$ cat src/rtl/divarb_pkg.sv
// -----------------------------------------------------------------------------
// divarb_pkg
// Shared constants for the divider arbiter: FSM state encoding, default
// datapath width and timeout, and channel identifiers.
// -----------------------------------------------------------------------------
package divarb_pkg;

  localparam int unsigned DEF_WIDTH   = 32;
  localparam int unsigned DEF_TIMEOUT = 40;

  localparam logic [2:0] ST_IDLE  = 3'd0;
  localparam logic [2:0] ST_START = 3'd1;
  localparam logic [2:0] ST_ARM   = 3'd2;
  localparam logic [2:0] ST_WAIT  = 3'd3;
  localparam logic [2:0] ST_RESP  = 3'd4;

  localparam logic CH0 = 1'b0;
  localparam logic CH1 = 1'b1;

endpackage

$ cat src/rtl/rr_arbiter2.sv
// -----------------------------------------------------------------------------
// rr_arbiter2
// Two-requester combinational round-robin arbiter.
// Ports:
//   req_i   [1:0]  request vector (bit n = channel n)
//   last_i         channel served most recently (0 = ch0, 1 = ch1)
//   grant_o [1:0]  one-hot grant, zero when nobody requests
// -----------------------------------------------------------------------------
module rr_arbiter2 (
  input  logic [1:0] req_i,
  input  logic       last_i,
  output logic [1:0] grant_o
);

  // Single requester always wins; on contention the channel not served last wins.
  always_comb begin
    grant_o = 2'b00;
    case (req_i)
      2'b01:   grant_o = 2'b01;
      2'b10:   grant_o = 2'b10;
      2'b11:   grant_o = last_i ? 2'b01 : 2'b10;
      default: grant_o = 2'b00;
    endcase
  end

endmodule

$ cat src/rtl/divider_arbiter.sv
// -----------------------------------------------------------------------------
// divider_arbiter
// Sequencer and two-channel round-robin arbiter in front of one shared
// multi-cycle unsigned divider.
//   clk, rst                 clock, synchronous active-high reset
//   reqN_valid/ready/a/b     request handshake and operands (N = 0,1)
//   respN_valid/q/r/err      one-cycle result strobe with quotient,
//                            remainder and timeout flag
//   div_start, div_a, div_b  divider launch pulse and held operands
//   div_finish, div_q, div_r divider completion and results
//   busy                     high whenever the controller is not idle
// Optional feature: DIVARB_ZERO_BYPASS_EN answers b==0 requests directly
// (q = all ones, r = a) without using the divider.
// -----------------------------------------------------------------------------
module divider_arbiter
  import divarb_pkg::*;
#(
  parameter int unsigned WIDTH   = DEF_WIDTH,
  parameter int unsigned TIMEOUT = DEF_TIMEOUT
) (
  input  logic             clk,
  input  logic             rst,
  input  logic             req0_valid,
  output logic             req0_ready,
  input  logic [WIDTH-1:0] req0_a,
  input  logic [WIDTH-1:0] req0_b,
  input  logic             req1_valid,
  output logic             req1_ready,
  input  logic [WIDTH-1:0] req1_a,
  input  logic [WIDTH-1:0] req1_b,
  output logic             resp0_valid,
  output logic [WIDTH-1:0] resp0_q,
  output logic [WIDTH-1:0] resp0_r,
  output logic             resp0_err,
  output logic             resp1_valid,
  output logic [WIDTH-1:0] resp1_q,
  output logic [WIDTH-1:0] resp1_r,
  output logic             resp1_err,
  output logic             div_start,
  output logic [WIDTH-1:0] div_a,
  output logic [WIDTH-1:0] div_b,
  input  logic             div_finish,
  input  logic [WIDTH-1:0] div_q,
  input  logic [WIDTH-1:0] div_r,
  output logic             busy
);

  localparam int unsigned   CW       = $clog2(TIMEOUT) + 1;
  localparam logic [CW-1:0] CNT_LAST = CW'(TIMEOUT - 1);

  logic [2:0]       state_q, state_d;
  logic             last_q, last_d;
  logic             owner_q, owner_d;
  logic [WIDTH-1:0] a_q, a_d, b_q, b_d;
  logic [WIDTH-1:0] q_q, q_d, r_q, r_d;
  logic             err_q, err_d;
  logic [CW-1:0]    cnt_q, cnt_d;

  logic [1:0]       grant;
  logic             in_idle;
  logic             hs;
  logic             sel1;
  logic [WIDTH-1:0] a_sel, b_sel;

  rr_arbiter2 u_rr (
    .req_i   ({req1_valid, req0_valid}),
    .last_i  (last_q),
    .grant_o (grant)
  );

  assign in_idle    = (state_q == ST_IDLE);
  assign req0_ready = in_idle & grant[0];
  assign req1_ready = in_idle & grant[1];
  assign hs         = req0_ready | req1_ready;
  assign sel1       = grant[1];
  assign a_sel      = sel1 ? req1_a : req0_a;
  assign b_sel      = sel1 ? req1_b : req0_b;

  // Next-state and datapath capture for the sequencing FSM.
  always_comb begin
    state_d = state_q;
    last_d  = last_q;
    owner_d = owner_q;
    a_d     = a_q;
    b_d     = b_q;
    q_d     = q_q;
    r_d     = r_q;
    err_d   = err_q;
    cnt_d   = cnt_q;
    case (state_q)
      ST_IDLE: begin
        if (hs) begin
          owner_d = sel1 ? CH1 : CH0;
          a_d     = a_sel;
          b_d     = b_sel;
          err_d   = 1'b0;
`ifdef DIVARB_ZERO_BYPASS_EN
          if (b_sel == '0) begin
            q_d     = '1;
            r_d     = a_sel;
            state_d = ST_RESP;
          end else begin
            state_d = ST_START;
          end
`else
          state_d = ST_START;
`endif
        end else begin
          state_d = ST_IDLE;
        end
      end
      ST_START: state_d = ST_ARM;
      // A finish still showing from the previous operation is ignored here.
      ST_ARM: begin
        cnt_d   = '0;
        state_d = ST_WAIT;
      end
      ST_WAIT: begin
        if (div_finish) begin
          q_d     = div_q;
          r_d     = div_r;
          err_d   = 1'b0;
          state_d = ST_RESP;
        end else if (cnt_q == CNT_LAST) begin
          q_d     = '0;
          r_d     = '0;
          err_d   = 1'b1;
          state_d = ST_RESP;
        end else begin
          cnt_d = cnt_q + CW'(1);
        end
      end
      ST_RESP: begin
        last_d  = owner_q;
        state_d = ST_IDLE;
      end
      default: state_d = ST_IDLE;
    endcase
  end

  // State registers; reset returns to IDLE with ch1 marked as last served.
  always_ff @(posedge clk) begin
    if (rst) begin
      state_q <= ST_IDLE;
      last_q  <= CH1;
      owner_q <= CH0;
      a_q     <= '0;
      b_q     <= '0;
      q_q     <= '0;
      r_q     <= '0;
      err_q   <= 1'b0;
      cnt_q   <= '0;
    end else begin
      state_q <= state_d;
      last_q  <= last_d;
      owner_q <= owner_d;
      a_q     <= a_d;
      b_q     <= b_d;
      q_q     <= q_d;
      r_q     <= r_d;
      err_q   <= err_d;
      cnt_q   <= cnt_d;
    end
  end

  // Captured operands feed the divider directly, so they stay stable
  // regardless of what the requesters do after the handshake.
  assign div_start = (state_q == ST_START);
  assign div_a     = a_q;
  assign div_b     = b_q;
  assign busy      = ~in_idle;

  assign resp0_valid = (state_q == ST_RESP) & (owner_q == CH0);
  assign resp1_valid = (state_q == ST_RESP) & (owner_q == CH1);
  assign resp0_q     = resp0_valid ? q_q : '0;
  assign resp0_r     = resp0_valid ? r_q : '0;
  assign resp0_err   = resp0_valid & err_q;
  assign resp1_q     = resp1_valid ? q_q : '0;
  assign resp1_r     = resp1_valid ? r_q : '0;
  assign resp1_err   = resp1_valid & err_q;

endmodule
$ cat config.mk
export PLATFORM = asap7
export DESIGN_NAME = divider_arbiter
export DESIGN_NICKNAME = d
export VERILOG_FILES = /design/src/rtl/divarb_pkg.sv /design/src/rtl/rr_arbiter2.sv /design/src/rtl/divider_arbiter.sv
export SDC_FILE = /design/constraint.sdc
export NUM_CORES = 1
export LEC_CHECK = 0
export ABC_AREA = 1
export ABC_CLOCK_PERIOD_IN_PS = 320
export BUFFER_PORTS_ARGS = -buffer_cell BUFx2_ASAP7_75t_R
export CORE_MARGIN = 2.5
export CORE_UTILIZATION = 49
export CORNER = TC
export CTS_CLUSTER_SIZE = 40
export DETAILED_ROUTE_END_ITERATION = 16
export GPL_ROUTABILITY_DRIVEN = 1
export PLACE_DENSITY = 0.91
export SKIP_CTS_REPAIR_TIMING = 1
export SYNTH_ARGS = -nofsm -noshare
export SYNTH_HDL_FRONTEND = slang
export SYNTH_SLANG_ARGS = --single-unit
$ cat constraint.sdc
# times in ps, capacitances in fF
create_clock -name clk -period 320 [get_ports clk]
set_clock_uncertainty 15 [all_clocks]
set_input_delay 16 -clock clk [delete_from_list [all_inputs] [get_ports clk]]
set_output_delay 16 -clock clk [all_outputs]
set_load 1 [all_outputs]
; Word level (Yosys, flattened, before mapping)
; Cells that the tools add are included.
[totals]
word_cells = 62
ff_bits = 141
[op_classes]
n_reduce_logical = 8
muxes = 23
n_eq_ne = 12
addsub = 1
n_bitwise = 9
[ops]
columns = cell, n
row1 = 32-bit 2-to-1 mux, 9
row2 = 7-bit 2-to-1 mux, 2
row3 = 7-bit one-hot mux with 2 select lines, 1
row4 = 3-bit one-hot mux with 4 select lines, 1
row5 = 7-bit by 1-bit adder with 7-bit output (second input constant), 1
row6 = 7-bit by 6-bit == test with 1-bit output (second input constant), 1
row7 = 1-bit bitwise AND, 6
row8 = 3-bit by 2-bit == test with 1-bit output (second input constant), 2
row9 = 3-bit 2-to-1 mux, 2
row10 = 2-bit one-hot mux with 3 select lines, 1
row11 = 3-bit AND reduction, 2
row12 = 2-bit nonzero test, 3
row13 = 1-bit 2-to-1 mux, 5
row14 = 2-bit == test (second input constant), 2
row15 = 2-bit != test (second input constant), 2
row16 = 2-bit AND reduction, 2
row17 = 3-bit by 1-bit == test with 1-bit output (second input constant), 1
row18 = 3-bit == test (second input constant), 1
row19 = 3-bit logical NOT, 1
row20 = 3-bit != test (second input constant), 1
row21 = 2-bit by 1-bit == test with 1-bit output (second input constant), 1
row22 = 2-bit 2-to-1 mux, 1
row23 = 2-bit by 1-bit != test with 1-bit output (second input constant), 1
row24 = 1-bit NOT, 2
row25 = 2 further kinds, 2

; Logic depth before layout (Yosys ltp)
[depth]
depth_word = 6
ltp_mapped = 10
depth_no_buf = 8

; Modules after synthesis
; Synthesis repeated with hierarchy kept, for this count alone.
[hier_totals]
hier_cells = 1001
hier_area_um2 = 117.704
[modules_own_cells]
columns = module, cells_per_inst, instances, area_per_inst_um2
row1 = divider_arbiter, 996, 1, 117.296
row2 = rr_arbiter2, 5, 1, 0.408

; Least setup slack after synthesis
; Ideal clock, no wire load.
[synth_timing]
path_kind = reg-to-reg
from = register cnt_q[0]
to = register r_q[10]
period_less_slack_ps = 274.8
path_slack_ps = 45.2
required_ps = 283.5
stages_incl_launch_ff = 10
setup_ps = 21.5
arrival_time_ps = 238.3
path_cell_list = DFFHQNx1 > NOR2x2 > NAND2x2 > INVx2 > AOI21x1 > OR2x2 > BUFx12f > BUFx12f > NAND2x2 > AOI21x1
[synth_between]
elab_chain_len = 3
[synth_rtl]
columns = item, line_no
row1 = "start, declared", divider_arbiter.sv:57  ; logic [CW-1:0] cnt_q, cnt_d;
row2 = "start signal, assigned", divider_arbiter.sv:162  ; cnt_q <= cnt_d;
row3 = 7-bit by 6-bit == test with 1-bit output, divider_arbiter.sv:124  ; end else if (cnt_q == CNT_LAST) begin
row4 = 2-bit nonzero test (no line), --
row5 = 2-bit AND reduction (no line), --
row6 = "end signal, assigned", divider_arbiter.sv:160  ; r_q <= r_d;
row7 = "end, declared", divider_arbiter.sv:55  ; logic [WIDTH-1:0] q_q, q_d, r_q, r_d;
; No other way between the ends.
; A chain may end at the register's enable or synchronous reset.

; Final worst setup path
[layout_timing]
from = register state_q[0]
to = output port resp1_r[22]
[layout_between]
elab_chain_len = 3
[layout_rtl]
columns = item, line_no
row1 = "start, declared", divider_arbiter.sv:51  ; logic [2:0] state_q, state_d;
row2 = "start signal, assigned", divider_arbiter.sv:154  ; state_q <= state_d;
row3 = 3-bit == test, divider_arbiter.sv:174  ; assign resp1_valid = (state_q == ST_RESP) & (owner_q == CH1);
row4 = 1-bit bitwise AND, divider_arbiter.sv:174
row5 = 32-bit 2-to-1 mux, divider_arbiter.sv:179  ; assign resp1_r = resp1_valid ? r_q : '0;
row6 = "end, declared", divider_arbiter.sv:37  ; output logic [WIDTH-1:0] resp1_r,
; No other way between the ends.

==> key figures <==
Outcome
  – Status: complete, but fails checks
  – Failing checks: hold timing, setup timing

Synth
  – Xor and xnor area share after synthesis: 0%
  – Asr flop ratio synth: 0%
  – Distinct cells, synth: 20
  – Synth top area cells: DFFHQNx1 (35%), NAND2x1 (14%), AOI21x1 (13%), AND2x2 (10%), INVx1 (7.8%)
  – Synth Flop Type: DFFHQNx1
  – Largest area contributor in the netlist: DFFHQNx1
  – Post-synthesis cell count: 1,065
  – Compound-Gate Fraction of Synth Area: between 20% and 30%
  – Post-synthesis simple-gate area fraction: a little over a quarter
  – Post-synth top area share: 34.6%
  – Seq cells post-synth: 141
  – Mapped cell area: 119 um^2
  – Mean Syn Cell Area: 0.112 um^2
  – Largest family of logic cells by synthesized area: simple AND/OR/NAND/NOR gates
  – Seq/Total Area, Yosys: 34.6%
  – Adder-cell share of the synthesized area: 0%
  – Syn Nets: 1,262
  – Synth warnings: 1

Setup path
  – CP most frequent cell: BUFx6f
  – Delay-heaviest family, CP: simple AND/OR/NAND/NOR gates
  – Slowest CP cell: DFFHQNx1
  – CP max stage delay: 58 ps
  – R2r worst-path depth: 10
  – Crit path cell chain: INVx1 -> OR3x2 -> NOR2x2 -> BUFx6f -> BUFx12f -> AND2x4 -> BUFx6f
  – CP Max Fanout: 8
  – Crit path kind: flop to output pin
  – WP buf/inv: 4
  – CP Data Required Time: about 290 ps
  – Critical path depth in cells: 7
  – Arr. time, crit path: 322 ps
  – Kind of end point of the critical path: output pin
  – CP Launch Type: flop

Timing
  – Final setup violation count: 150
  – Worst slew pin tran: 140 ps
  – RSZ-0062 raised after global routing: yes
  – Final Hold Vio Count: a little over 100
  – Final worst-path cycle share: 110%
  – WHS: -47.8 ps
  – Setup ws final: -33.3 ps
  – Fin crit period: 353 ps
  – Final Max Slew Viols: 0
  – Highest clock rate: around 2800 MHz
  – Slew Limit Headroom: 56.4%

Detailed routing
  – M3 wire length: 2240 um
  – WL M4: 924 um
  – WL final: 4950 um
  – Vias per inst: 6.63
  – Wire per inst: 2.62 um
  – DRT iter0 DRCs: 263
  – Remaining antenna violation count after routing: 0
  – Vias: 12,500
  – Drt drc: 0
  – Router iterations before antenna repair: 4
  – M2 Wirelength: 1490 um

Layout
  – Nets: 1,963
  – Non-Filler Cell Area, Final: 185 um^2
  – ANT cells: 0
  – Final Util: 79.0%
  – Post-route insts no fill: 1,891
  – Commonest cells after routing, fill and taps aside: BUFx2 (672), INVx1 (209), NAND2x1 (186), DFFHQNx1 (141), AOI21x1 (134)
  – Area growth, synth to finish: 55.6%
  – Area of the multi-input gates: about 65 um^2
  – Layout cell share with drive strength beyond 1: approximately 57%
  – Sequential Area: around 40 um^2
  – Fillcell total: 702
  – Most common cell after layout, fill and taps aside: BUFx2

Placement
  – Post-DP HPWL: 2960 um
  – Gp weighted congestion: 0.584
  – Placed Cells: 1,531
  – Dpl cell area: 148 um^2
  – Worst slack at placement: 31.3 ps
  – Buffers on Ports: 396

Power and ir drop
  – Part of the power in the clock network: 33.5%
  – Pint: 1.14 mW
  – Total power draw: 1.67 mW
  – Maximum VDD drop: 0.00426 V
  – LEAKAGE: 202 nW
  – Comb pwr share: 28.4%
  – PD cells: ~9000 mW/mm^2
  – P_sw: approximately 0.52 mW
  – Flop pwr share: 38.1%
  – Sw frac: 31.4%

Floorplan
  – Die ar.: 424 um^2
  – IO Count: around 400
  – Die extent in y: between 20 and 25 um
  – Die width: 20.6 um
  – Initial core utilization: between 50% and 60%
  – Placeable Area: 234 um^2
  – Rows: 56

GRT
  – Global route overflow: 0
  – GRT Overall Usage: 9.63%
  – Largest net degree at the start of global routing: between 60 and 70
  – Vias in the first global route: 9,168
  – First-pass GRT wire length: 5140 um

Clock tree
  – TritonCTS Sinks: 141
  – H-tree Lvls: 4
  – CTS root buf: BUFx4
  – Clk Latency, worst-skew pair: 89 ps
  – Worst-case clock buffer depth: 2
  – CTS tree: done
  – CTS Buf Count: 17
  – CTS clk-pin slew, worst paths: 17 ps

Min path
  – Hold Path Class: input port to flop
  – Min-Delay Path Depth: 4

Flow run
  – Max-cap violations: 0
-- per-layer routing --
layer,up-vias,part of all wire (%),global-route usage [%]
M1,4612,-,-
M2,6416,30,18.3
M3,1278,45,15.5
M4,209,19,9.59
M5,10,5.9,4.87
M6,8,0,0
M7,-,0,0
-- area by class of cell --
type / instances / share of cell area (%)
Clock buffer: 21 / 2.39
Clock inverter: 11 / 0.850
Inverter: 213 / 5.07
Multi-Input combinational cell: 641 / 35.2
Sequential cell: 141 / 22.2
Tap cell: 112 / 1.76
Timing Repair Buffer: 752 / 32.6
-- worst register-to-register path: cells and delay by family (launching register included) --
kind | cells | stage delay, ps
AOI/OAI and AO/OA | 1 | 10
buffers and inverters | 5 | 123
DFF | 1 | 65
and+or+nand+nor | 4 | 111
-- cells in the mapped netlist (3+ instances only) --
cell      count
INVx1       211
NAND2x1     186
DFFHQNx1    141
AND2x2      140
AOI21x1     134
OA21x2       72
AO21x1       67
BUFx2        56
NOR2x1       14
NAND2x2      11
BUFx3         8
BUFx12f       6
OAI21x1       6
AND3x1        3
-- worst paths after layout --
check                                              from                     end  slack (ps)
worst min register to register   div_a[20]$_SDFFE_PP0P_  div_a[20]$_SDFFE_PP0P_          51
worst min-delay path                         req0_a[29]  div_a[29]$_SDFFE_PP0P_         -48
worst max register to register  state_q[2]$_SDFFE_PP0P_    r_q[23]$_SDFFE_PP0P_         -10
worst max-delay path            state_q[0]$_SDFFE_PP0P_             resp1_r[22]         -33
-- logic make-up (layout without fill, tap and decap cells) --
kind of cell           after synthesis  count (layout)
AOI/OAI and AO/OA                  279             279
DFF                                141             141
buffers and inverters              283             997
and+or+nand+nor                    362             362
-- flip-flops by register name (all words and copies together) (netlist names) --
name,count
owner_q,1
r_q,32
last_q,1
err_q,1
cnt_q,7
div_a,32
q_q,32
div_b,32
state_q,3
-- metrics by stage --
step | TNS, ps | hold WS (ps)
final | -3764 | -47.8
after global routing | -4958 | -51.5
after CTS | -5274 | -62.3
after detailed placement | 0 | 29.8
after global placement | 0 | 29.3
after floorplan | 0 | 10.9
-- power groups by stage --
stage               Clock (mW)  Combinational (mW)  Sequential, mW
floorplan                    0               0.255           0.647
detailed placement           0               0.382           0.651
CTS                      0.553               0.384           0.634
global placement             0               0.378           0.650
finish                   0.559               0.473           0.635
global route             0.572               0.492           0.637
Note: power is estimated with default switching activity, not from simulation.
